--- src/rtl/img2col_pkg.sv ---
// img2col_pkg
// Shared definitions for the img2col row-fetch path and its mapping control:
// default geometry of the image and line buffer, the width of the mapping
// fields, and the fetch FSM state encoding.
package img2col_pkg;

    localparam int DEF_DATA_W  = 8;
    localparam int DEF_KSIZE   = 3;
    localparam int DEF_IMG_W   = 32;
    localparam int DEF_IMG_H   = 32;
    localparam int DEF_MEM_AW  = 12;
    localparam int MAP_FIELD_W = 6;

    typedef enum logic [1:0] {
        IDLE,
        READ,
        DRAIN,
        HOLD
    } fetch_state_t;

    // Width of a counter that indexes n slots (never zero, so KSIZE=1 still works).
    function automatic int cnt_width(input int n);
        return (n <= 1) ? 1 : $clog2(n);
    endfunction

endpackage

--- src/rtl/img2col_win_reg.sv ---
// img2col_win_reg
// KSIZE-slot window capture register. Each slot has its own write enable;
// when pad is set the written slot is loaded with zero instead of wr_data.
//
// Ports:
//   clk       rising-edge clock
//   rst       synchronous active-high reset, clears every slot
//   wr_en     one-hot (or zero) slot write enable
//   pad       write zero instead of wr_data
//   wr_data   pixel to store
//   win_data  all slots, slot k at bits [k*DATA_W +: DATA_W]
module img2col_win_reg
    import img2col_pkg::*;
#(
    parameter int DATA_W = DEF_DATA_W,
    parameter int KSIZE  = DEF_KSIZE
) (
    input  logic                      clk,
    input  logic                      rst,
    input  logic [KSIZE-1:0]          wr_en,
    input  logic                      pad,
    input  logic [DATA_W-1:0]         wr_data,
    output logic [KSIZE*DATA_W-1:0]   win_data
);

    // Slot storage; only the enabled slot changes on a given edge.
    always_ff @(posedge clk) begin
        if (rst) begin
            win_data <= '0;
        end else begin
            for (int i = 0; i < KSIZE; i++) begin
                if (wr_en[i]) begin
                    win_data[i*DATA_W +: DATA_W] <= pad ? '0 : wr_data;
                end
            end
        end
    end

endmodule

--- src/rtl/img2col_row_fetch.sv ---
// img2col_row_fetch
// Fetches one KSIZE-pixel window from a row of the line buffer for a PU.
// A mapping request (row, start column, PU, round) is latched in IDLE, the
// KSIZE pixels are read one per cycle, out-of-image pixels are zero padded
// without touching memory, and the finished window is held until the PU
// loader takes it.
//
// Ports:
//   clk, rst                 clock and synchronous active-high reset
//   map_valid / map_ready    mapping request handshake
//   map_round, map_pu1_add,  request fields, sampled only on acceptance
//   map_pu_no, map_row_no
//   mem_rd_en, mem_rd_addr   line-buffer read port
//   mem_rd_data              read data, valid one cycle after mem_rd_en
//   win_valid / win_ready    window handshake towards the PU loader
//   win_data                 window, element k at bits [k*DATA_W +: DATA_W]
//   win_pu, win_row,         fields of the request that produced the window
//   win_round
module img2col_row_fetch
    import img2col_pkg::*;
#(
    parameter int DATA_W = DEF_DATA_W,
    parameter int KSIZE  = DEF_KSIZE,
    parameter int IMG_W  = DEF_IMG_W,
    parameter int IMG_H  = DEF_IMG_H,
    parameter int MEM_AW = DEF_MEM_AW
) (
    input  logic                     clk,
    input  logic                     rst,
    input  logic                     map_valid,
    output logic                     map_ready,
    input  logic [5:0]               map_round,
    input  logic [5:0]               map_pu1_add,
    input  logic [5:0]               map_pu_no,
    input  logic [5:0]               map_row_no,
    output logic                     mem_rd_en,
    output logic [MEM_AW-1:0]        mem_rd_addr,
    input  logic [DATA_W-1:0]        mem_rd_data,
    output logic                     win_valid,
    input  logic                     win_ready,
    output logic [KSIZE*DATA_W-1:0]  win_data,
    output logic [5:0]               win_pu,
    output logic [5:0]               win_row,
    output logic [5:0]               win_round
);

    localparam int K_W = cnt_width(KSIZE);
    localparam logic [K_W-1:0] K_LAST = K_W'(KSIZE - 1);

    fetch_state_t state, state_next;

    logic [5:0]        pu1_q;
    logic [K_W-1:0]    k;
    logic              issue_pad;
    logic [MEM_AW-1:0] issue_addr;

    // Issue-to-capture pipeline: describes the element whose data is on
    // mem_rd_data this cycle.
    logic              cap_valid;
    logic [K_W-1:0]    cap_slot;
    logic              cap_pad;
    logic [KSIZE-1:0]  slot_wr_en;

    // Column past the row end or row past the image bottom means padding.
    always_comb begin
        issue_pad  = ((int'(pu1_q) + int'(k)) >= IMG_W) || (int'(win_row) >= IMG_H);
        issue_addr = MEM_AW'(win_row) * MEM_AW'(IMG_W) + MEM_AW'(pu1_q) + MEM_AW'(k);
    end

    // State register.
    always_ff @(posedge clk) begin
        if (rst) begin
            state <= IDLE;
        end else begin
            state <= state_next;
        end
    end

    // Next state and handshake / memory strobes; memory is only touched in
    // READ for in-image elements.
    always_comb begin
        state_next  = state;
        map_ready   = 1'b0;
        win_valid   = 1'b0;
        mem_rd_en   = 1'b0;
        mem_rd_addr = '0;
        case (state)
            IDLE: begin
                map_ready = 1'b1;
                if (map_valid) begin
                    state_next = READ;
                end
            end
            READ: begin
                if (!issue_pad) begin
                    mem_rd_en   = 1'b1;
                    mem_rd_addr = issue_addr;
                end
                if (k == K_LAST) begin
                    state_next = DRAIN;
                end
            end
            DRAIN: begin
                state_next = HOLD;
            end
            HOLD: begin
                win_valid = 1'b1;
                if (win_ready) begin
                    state_next = IDLE;
                end
            end
            default: begin
                state_next = IDLE;
            end
        endcase
    end

    // Request fields are latched only on acceptance so they stay stable
    // through READ and HOLD regardless of what mapping control does next.
    always_ff @(posedge clk) begin
        if (rst) begin
            pu1_q     <= '0;
            win_pu    <= '0;
            win_row   <= '0;
            win_round <= '0;
        end else if (state == IDLE && map_valid) begin
            pu1_q     <= map_pu1_add;
            win_pu    <= map_pu_no;
            win_row   <= map_row_no;
            win_round <= map_round;
        end
    end

    // Element counter: held at zero while idle, advances once per READ cycle.
    always_ff @(posedge clk) begin
        if (rst) begin
            k <= '0;
        end else if (state == IDLE) begin
            k <= '0;
        end else if (state == READ) begin
            k <= k + 1'b1;
        end
    end

    // Delay the issue information by one cycle to line it up with the
    // read data; a reset drops any element still in flight.
    always_ff @(posedge clk) begin
        if (rst) begin
            cap_valid <= 1'b0;
            cap_slot  <= '0;
            cap_pad   <= 1'b0;
        end else begin
            cap_valid <= (state == READ);
            cap_slot  <= k;
            cap_pad   <= issue_pad;
        end
    end

    always_comb begin
        slot_wr_en = '0;
        for (int i = 0; i < KSIZE; i++) begin
            slot_wr_en[i] = cap_valid && (cap_slot == K_W'(i));
        end
    end

    img2col_win_reg #(
        .DATA_W (DATA_W),
        .KSIZE  (KSIZE)
    ) u_win_reg (
        .clk      (clk),
        .rst      (rst),
        .wr_en    (slot_wr_en),
        .pad      (cap_pad),
        .wr_data  (mem_rd_data),
        .win_data (win_data)
    );

endmodule

--- config.mk ---
export PLATFORM = ihp-sg13g2
export DESIGN_NAME = img2col_row_fetch
export DESIGN_NICKNAME = d
export VERILOG_FILES = /design/src/rtl/img2col_pkg.sv /design/src/rtl/img2col_win_reg.sv /design/src/rtl/img2col_row_fetch.sv
export SDC_FILE = /design/constraint.sdc
export NUM_CORES = 1
export LEC_CHECK = 0
export ABC_AREA = 1
export BUFFER_PORTS_ARGS = -buffer_cell sg13g2_buf_2
export CAP_MARGIN = 25
export CORE_AREA = 18 18 114 117
export CTS_CLUSTER_SIZE = 8
export DETAILED_ROUTE_END_ITERATION = 8
export DIE_AREA = 0 0 132 135
export GPL_ROUTABILITY_DRIVEN = 1
export GPL_TIMING_DRIVEN = 0
export PLACE_DENSITY = 0.91
export SLEW_MARGIN = 20
export SYNTH_ARGS = -nofsm -noshare
export SYNTH_HDL_FRONTEND = slang
export SYNTH_SLANG_ARGS = --single-unit
--- constraint.sdc ---
create_clock -name clk -period 1.1 [get_ports clk]
set_input_delay 0.11 -clock clk [delete_from_list [all_inputs] [get_ports clk]]
set_output_delay 0.11 -clock clk [all_outputs]
set_load 0.05 [all_outputs]
==> flow_metrics.env, run 1 <==
export IMPL_avgSynthCellArea_um2=16.2
export IMPL_crit_top_cell="nor2_2"
export IMPL_die_w_um=132
export IMPL_worst_pin_slew_ps=197
export IMPL_wl_metal3_mm=4.56
export IMPL_clk_pin_slew_ps=60
export IMPL_gp_congestion=0.499
export IMPL_p_leak_nw=205
export IMPL_critPathMaxFanout=8
export IMPL_fin_crit_sh_pct=141
export IMPL_ir_worst_vdd_v=0.0103
export IMPL_fin_crit_ps=1550
export IMPL_drt_iter0_drc=216
export IMPL_outcome="complete, but fails checks"
export IMPL_synth_comb_area_leader="compound AO/OA/AOI/OAI gates"
export IMPL_multi_input_area_mm2=0.00153
export IMPL_seq_area_frac_synth_pct=59.8
export IMPL_wirelength_mm=12.2
export IMPL_fin_ws_ps=-452
export IMPL_critPathCaptureType="primary output"
export IMPL_drv_fanout=0
export IMPL_internal_power_w=0.00349
export IMPL_numCtsBuffers=9
export IMPL_hold_end="state[0]"
export IMPL_dp_hpwl_mm=8.50
export IMPL_post_route_util_pct=72.5
export IMPL_synth_top_cell_by_area="dfrbpq_1"
export IMPL_place_area_mm2=0.00595
export IMPL_layout_nets=514
export IMPL_violations="negative setup slack"
export IMPL_cap_viol_max_count=0
export IMPL_post_drt_via_cell_ratio=5.46
export IMPL_p_sw_share_pct=21.8
export IMPL_yosys_warnings=1
export IMPL_cpPeakStageDelay_ps=210
export IMPL_syn_to_final_growth_pct=42.8
export IMPL_antenna_cells=0
export IMPL_dieArea_mm2=0.0178
export IMPL_ioPinCount=93
export IMPL_path_cells="nor2_2, o21ai_1, nand4_1, buf_4, nand3_1, nor2_2, inv_4, nor3_2, buf_8"
export IMPL_vias=2630
export IMPL_grt_pass1_wl_mm=18.3
export IMPL_ant_nets=0
export IMPL_critPathRequiredTime_ps=990
export IMPL_synthFlopType="dfrbpq_1"
export IMPL_die_y_um=135
export IMPL_crit_buf_inv=3
export IMPL_grt_pass1_vias=2711
export IMPL_final_area_mm2=0.00655
export IMPL_p_per_area_mw_per_mm2=682
export IMPL_start_util_pct=50.8
export IMPL_combinationalPowerShare_pct=15.8
export IMPL_syn_inst=283
export IMPL_cp_start_kind="flip-flop"
export IMPL_min_delay_path_depth=2
export IMPL_antenna_found_initial=0
export IMPL_seqPwrFrac_pct=66.0
export IMPL_critical_path_top_delay_family="simple AND/OR/NAND/NOR gates"
export IMPL_clockPowerShare_pct=18.2
export IMPL_grt_ovfl_total=0
export IMPL_ys_types=24
export IMPL_cts_tree="done"
export IMPL_clock_sinks=56
export IMPL_power_switching_w=0.000975
export IMPL_rsz0062_at_grt="yes"
export IMPL_synth_seq_cells=56
export IMPL_clockBufferDepth=2
export IMPL_grt_util_all_layers_pct=9.49
export IMPL_synth_top_area_share_pct=59.8
export IMPL_place_port_buffers=89
export IMPL_slew_headroom_pct=92.1
export IMPL_wl_metal2_mm=6.77
export IMPL_clockRootBuffer="buf_4"
export IMPL_drt_pass1_iterations=4
export IMPL_regArea_mm2=0.00275
export IMPL_layout_drive_gt1_share_pct=28.4
export IMPL_drcViolationCount=0
export IMPL_path_class="flip-flop to primary output"
export IMPL_core_mm2=0.00903
export IMPL_cts_htree_levels=3
export IMPL_nFillCells=386
export IMPL_ff2ff_setup_slack_ps=-320
export IMPL_hold_path_class="input pin to flip-flop"
export IMPL_setup_violations=12
export IMPL_avgRoutedWirePerCell_um=25.3
export IMPL_postCtsHoldBufs=0
export IMPL_rr_startpoint="pu1_q[0]"
export IMPL_rr_endpoint="cap_pad"
export IMPL_synth_compound_area_share_pct=20.8
export IMPL_tap_cells=0
export IMPL_finalSetupTns_ps=-4700
export IMPL_clock_fmax_mhz=645
export IMPL_muxShareOfSynthArea_pct=0
export IMPL_synth_area_leaders="dfrbpq_1 60%, a21oi_1 11%, o21ai_1 9.5%"
export IMPL_wl_metal4_um=865
export IMPL_synth_xor_area_share_pct=0.317
export IMPL_slowest_stage="dfrbpq_2"
export IMPL_min_from="win_ready"
export IMPL_synthesis_area_mm2=0.00458
export IMPL_rr_worst_depth=13
export IMPL_grt_max_degree=9
export IMPL_hold_viol=0
export IMPL_arrival_ps=1440
export IMPL_insertion_delay_ps=240
export IMPL_holdWs_ps=22.8
export IMPL_placementRows=25
export IMPL_synth_simple_area_share_pct=10.7
export IMPL_drv_slew=0
export IMPL_skew_ps=5.50
## layout by cell type, fill, tap and decap left out
| cell type | synthesis | layout |
|---|---|---|
| and3_1 | 1 | 1 |
| nor2b_2 | 1 | 1 |
| and2_1 | 2 | 2 |
| nand2_1 | 16 | 14 |
| dfrbpq_1 | 56 | 50 |
| dfrbpq_2 | 0 | 6 |
| buf_8 | 0 | 11 |
| nand2_2 | 1 | 3 |
| a21oi_1 | 54 | 51 |
| tielo | 1 | 2 |
| nor2_1 | 20 | 16 |
| nand3_1 | 4 | 4 |
| buf_1 | 14 | 48 |
| nand2b_1 | 1 | 1 |
| buf_2 | 1 | 85 |
| inv_2 | 1 | 2 |
| xor2_1 | 1 | 1 |
| inv_4 | 0 | 1 |
| inv_1 | 46 | 44 |
| nor2_2 | 1 | 5 |
| nor2b_1 | 3 | 3 |
| nor3_2 | 2 | 6 |
| o21ai_1 | 48 | 48 |
| a221oi_1 | 2 | 2 |
| tiehi | 1 | 56 |
| a21oi_2 | 0 | 3 |
| buf_4 | 0 | 14 |
| nand4_1 | 2 | 2 |
## stage by stage
step	power [W]	setup WS (ps)	cells
floorplan	0.00338	-210	339
global placement	0.00355	-209	428
detailed placement	0.00359	-299	441
CTS	0.00442	-339	480
global route	0.00460	-586	482
finish	0.00447	-452	482
## worst reg2reg max path, delay by kind of cell (launching register included)
family          cells  stage delay (ps)
flops               1              200
buf+inv             8              620
simple gates        4              360
compound gates      1              140
## repair_timing
| item | in CTS | in global routing |
|---|---|---|
| gates resized for setup | 31 | 15 |
| pin swaps | 12 | 5 |
| setup buffers | 26 | 5 |
| endpoints found under the setup margin | 25 | 35 |
## power by group through the flow
stage / combinational [W] / sequential [W] / clock, W
final: 0.000705 / 0.00295 / 0.000812
after global routing: 0.000759 / 0.00296 / 0.000886
after CTS: 0.000670 / 0.00294 / 0.000810
after detailed placement: 0.000602 / 0.00299 / 0
after global placement: 0.000570 / 0.00298 / 0
after floorplan: 0.000261 / 0.00311 / 0
## cells in the mapped netlist (2+ instances only)
master / n
and2_1: 2
o21ai_1: 48
a21oi_1: 54
a221oi_1: 2
nand3_1: 4
inv_1: 46
nand2_1: 16
nor2_1: 20
nand4_1: 2
dfrbpq_1: 56
nor3_2: 2
buf_1: 14
nor3_1: 4
nor2b_1: 3
## logic make-up after synthesis
logic type      after synthesis
flops                        56
other cells                   2
buf+inv                      62
xor+xnor                      1
simple gates                 58
compound gates              104
## layout make-up
cell class,instances,area share (%)
inverter,47,4.05
buffer,15,1.86
timing repair buffer,128,19.6
sequential,56,42.1
clock buffer,15,2.66
tie,58,6.43
multi-input combinational,163,23.3
## state kept, by name, indices dropped and copies added (netlist names)
signal,cells
u_win_reg.win_data,24
pu1_q,6
win_pu,6
win_round,6
win_row,6
cap_slot,2
k,2
state,2
cap_pad,1
cap_valid,1
## routing by layer
| metal | global-route usage [%] | share of wire [%] | up-vias |
|---|---|---|---|
| Metal1 | - | - | 1308 |
| Metal2 | 26.8 | 56 | 1197 |
| Metal3 | 12.5 | 37 | 125 |
| Metal4 | 0.928 | 7.1 | 0 |
| Metal5 | 0 | 0 | - |
## worst max-delay path by stage
stage	depth (start not counted)	startpoint	endpoint	slack [ps]
detailed placement	9	k[0]	mem_rd_addr[9]	-300
global placement	9	k[0]	mem_rd_addr[9]	-210
floorplan	7	k[1]	mem_rd_addr[1]	-210
CTS	10	k[0]	mem_rd_addr[9]	-340
finish	9	pu1_q[1]	mem_rd_addr[1]	-450
global route	9	pu1_q[1]	mem_rd_addr[1]	-590
Note: power is estimated with default switching activity, not from simulation.
==> inputs of run 2 (changes only) <==
--- a/config.mk
+++ b/config.mk
@@ -5,16 +5,16 @@
 export SDC_FILE = /design/constraint.sdc
 export NUM_CORES = 1
 export LEC_CHECK = 0
-export ABC_AREA = 1
-export BUFFER_PORTS_ARGS = -buffer_cell sg13g2_buf_2
+export ABC_AREA = 0
 export CAP_MARGIN = 25
-export CORE_AREA = 18 18 114 117
+export CORE_AREA = 18 18 110 113
 export CTS_CLUSTER_SIZE = 8
 export DETAILED_ROUTE_END_ITERATION = 8
-export DIE_AREA = 0 0 132 135
+export DIE_AREA = 0 0 128 131
+export DONT_BUFFER_PORTS = 1
 export GPL_ROUTABILITY_DRIVEN = 1
 export GPL_TIMING_DRIVEN = 0
-export PLACE_DENSITY = 0.91
+export PLACE_DENSITY = 0.8
 export SLEW_MARGIN = 20
 export SYNTH_ARGS = -nofsm -noshare
 export SYNTH_HDL_FRONTEND = slang
==> run 2 against run 1 <==
Net effect:
- the flow still finishes with violations (negative setup slack)
- synthesized area is 11% higher
- clock skew about the same
- worst hold slack better by 2.4 ps
- routed wire length up 8.3%
- clock power fell by 12%
- first-iteration DRC count increased by 33%
- count of clock-buffer cells in the layout shrank 6
- final cell count down 7.9%
- synthesized cell count increased by 8.1%
- cell area increased by 3.1%
- non-clock buffer count down 43
- critical path type unchanged
- largest cell class unchanged
==> flow_metrics.env, run 2 <==
export IMPL_outcome="complete, but fails checks"
export IMPL_violations="negative setup slack"
export IMPL_slowest_stage="a21oi_2"
export IMPL_antenna_cells=0
export IMPL_min_delay_path_depth=2
export IMPL_clockBufferDepth=2
export IMPL_seq_area_frac_synth_pct=54.1
export IMPL_setup_violations=12
export IMPL_gp_congestion=0.521
export IMPL_antenna_found_initial=0
export IMPL_clock_sinks=56
export IMPL_post_drt_via_cell_ratio=6.24
export IMPL_p_per_area_mw_per_mm2=627
export IMPL_ioPinCount=93
export IMPL_synth_simple_area_share_pct=21.9
export IMPL_grt_pass1_vias=2723
export IMPL_clock_fmax_mhz=754
export IMPL_insertion_delay_ps=230
export IMPL_skew_ps=5.23
export IMPL_final_area_mm2=0.00675
export IMPL_nFillCells=277
export IMPL_synthesis_area_mm2=0.00507
export IMPL_drv_fanout=0
export IMPL_cts_tree="done"
export IMPL_tap_cells=0
export IMPL_vias=2770
export IMPL_dp_hpwl_mm=8.35
export IMPL_critPathCaptureType="primary output"
export IMPL_syn_inst=306
export IMPL_synth_area_leaders="dfrbpq_1 54%, a21oi_1 9.5%, o21ai_1 6.3%"
export IMPL_syn_to_final_growth_pct=33.0
export IMPL_arrival_ps=1220
export IMPL_synth_top_area_share_pct=54.1
export IMPL_wl_metal3_mm=5.16
export IMPL_cts_htree_levels=3
export IMPL_avgRoutedWirePerCell_um=29.7
export IMPL_drt_pass1_iterations=4
export IMPL_clockRootBuffer="buf_4"
export IMPL_clk_pin_slew_ps=50
export IMPL_final_cell_mix="56 x tiehi, 49 x a21oi_1, 49 x buf_1"
export IMPL_worst_pin_slew_ps=719
export IMPL_muxShareOfSynthArea_pct=0.715
export IMPL_ir_worst_vdd_v=0.00547
export IMPL_fin_crit_ps=1330
export IMPL_critPathRequiredTime_ps=990
export IMPL_rr_worst_depth=12
export IMPL_top_register="u_win_reg.win_data"
export IMPL_fin_crit_sh_pct=121
export IMPL_synth_top_cell_by_area="dfrbpq_1"
export IMPL_numCtsBuffers=9
export IMPL_drt_iter0_drc=287
export IMPL_place_area_mm2=0.00565
export IMPL_drcViolationCount=0
export IMPL_synth_compound_area_share_pct=16.2
export IMPL_fin_ws_ps=-226
export IMPL_synthTopCellsByCount="56 x dfrbpq_1, 53 x a21oi_1, 35 x o21ai_1"
export IMPL_holdWs_ps=25.2
export IMPL_synth_seq_cells=56
export IMPL_path_class="flip-flop to primary output"
export IMPL_largest_reg_flops=24
export IMPL_start_util_pct=61.0
export IMPL_wl_metal2_mm=6.85
export IMPL_critPathMaxFanout=6
export IMPL_synth_xor_area_share_pct=0.572
export IMPL_die_y_um=131
export IMPL_crit_top_cell="buf_2"
export IMPL_place_port_buffers=0
export IMPL_wl_metal4_mm=1.18
export IMPL_core_mm2=0.00832
export IMPL_drv_slew=0
export IMPL_wirelength_mm=13.2
export IMPL_yosys_warnings=1
export IMPL_p_leak_nw=155
export IMPL_rsz0062_at_grt="yes"
export IMPL_avgSynthCellArea_um2=16.6
export IMPL_die_w_um=128
export IMPL_path_cells="buf_8, a22oi_1, buf_2, buf_2, o21ai_1, a21oi_2"
export IMPL_layout_nets=482
export IMPL_placementRows=24
export IMPL_ys_types=31
export IMPL_cap_viol_max_count=0
export IMPL_dieArea_mm2=0.0168
export IMPL_synthFlopType="dfrbpq_1"
export IMPL_layout_drive_gt1_share_pct=16.7
export IMPL_synth_comb_area_leader="simple AND/OR/NAND/NOR gates"
export IMPL_cpPeakStageDelay_ps=220
export IMPL_grt_pass1_wl_mm=19.6
export IMPL_ant_nets=0
export IMPL_yosysMostFrequentCell="dfrbpq_1"
export IMPL_hold_path_class="input pin to flip-flop"
export IMPL_slew_headroom_pct=71.3
export IMPL_grt_util_all_layers_pct=10.7
export IMPL_grt_max_degree=9
export IMPL_final_common_cell="tiehi"
export IMPL_grt_ovfl_total=0
export IMPL_hold_viol=0
export IMPL_cp_start_kind="flip-flop"
## run 2: cell count changes in the layout (fill, tap and decap cells not counted), moves of 13 or more
cell           before  now
buf_2              85    9
inv_1              44    8
nand3_1             4   32
dlygate4sd3_1       0   23
nor2_1             16    1
o21ai_1            48   35
## run 2: metal layers
metal	global-route usage [%]	share of wire [%]	vias up
Metal2	29.0	52	1267
Metal3	14.2	39	175
Metal5	0	0.068	-
Metal1	-	-	1326
Metal4	1.07	9.0	2
## run 2: worst max-delay path, delay by kind of cell (launching register included)
kind / cells / cell delay [ps]
buf+inv: 3 / 300
flops: 1 / 190
compound gates: 3 / 490
## run 2: cells by family (layout without fill, tap and decap cells)
kind of cell    Yosys count  after routing
simple gates            118            118
compound gates           90             90
flops                    56             56
buf+inv                  36            118
other cells               2             58
xor+xnor                  2              2
mux                       2              2
## run 2: power breakdown
part / switching, W / total (W) / internal (W)
logic: 0.000289 / 0.000537 / 0.000248
clock network: 0.000413 / 0.000715 / 0.000302
registers: 0.000135 / 0.00298 / 0.00285
total: 0.000837 / 0.00423 / 0.00340
## run 2: what timing repair did
action                                  in CTS  in global routing
endpoints found under the setup margin      22                 36
pin swaps                                   11                 21
setup buffers                               31                  5
gates resized for setup                     38                 35
endpoints found under the hold margin       23                  0
hold buffers                                23                  0
## run 2: metrics by stage
stage                     TNS (ps)  utilization, %  std cells  power [W]  setup WS (ps)
after global placement       -1630            66.0        362    0.00330           -273
after CTS                    -2220            78.6        446    0.00414           -239
final                        -2090            81.2        444    0.00423           -226
after global routing         -3090            81.2        444    0.00436           -314
after detailed placement     -3050            67.9        384    0.00333           -398
after floorplan               -435               -        362    0.00324          -87.9
## run 2: cell type report
class                      count  area, um2  area share, %
multi-input combinational    212       2110           31.2
timing repair buffer          74        947           14.0
buffer                        26        318           4.70
clock buffer                   9        131           1.94
sequential                    56       2770           41.0
inverter                       9       61.7          0.914
tie                           58        421           6.24
## run 2: path summary, 6_finish.rpt
| path | startpoint | to | slack, ps |
|---|---|---|---|
| max | k[1] | mem_rd_addr[2] | -230 |
| min | win_ready | state[0] | 30 |
| max reg2reg | win_row[5] | cap_pad | -150 |
| min reg2reg | pu1_q[0] | pu1_q[0] | 350 |
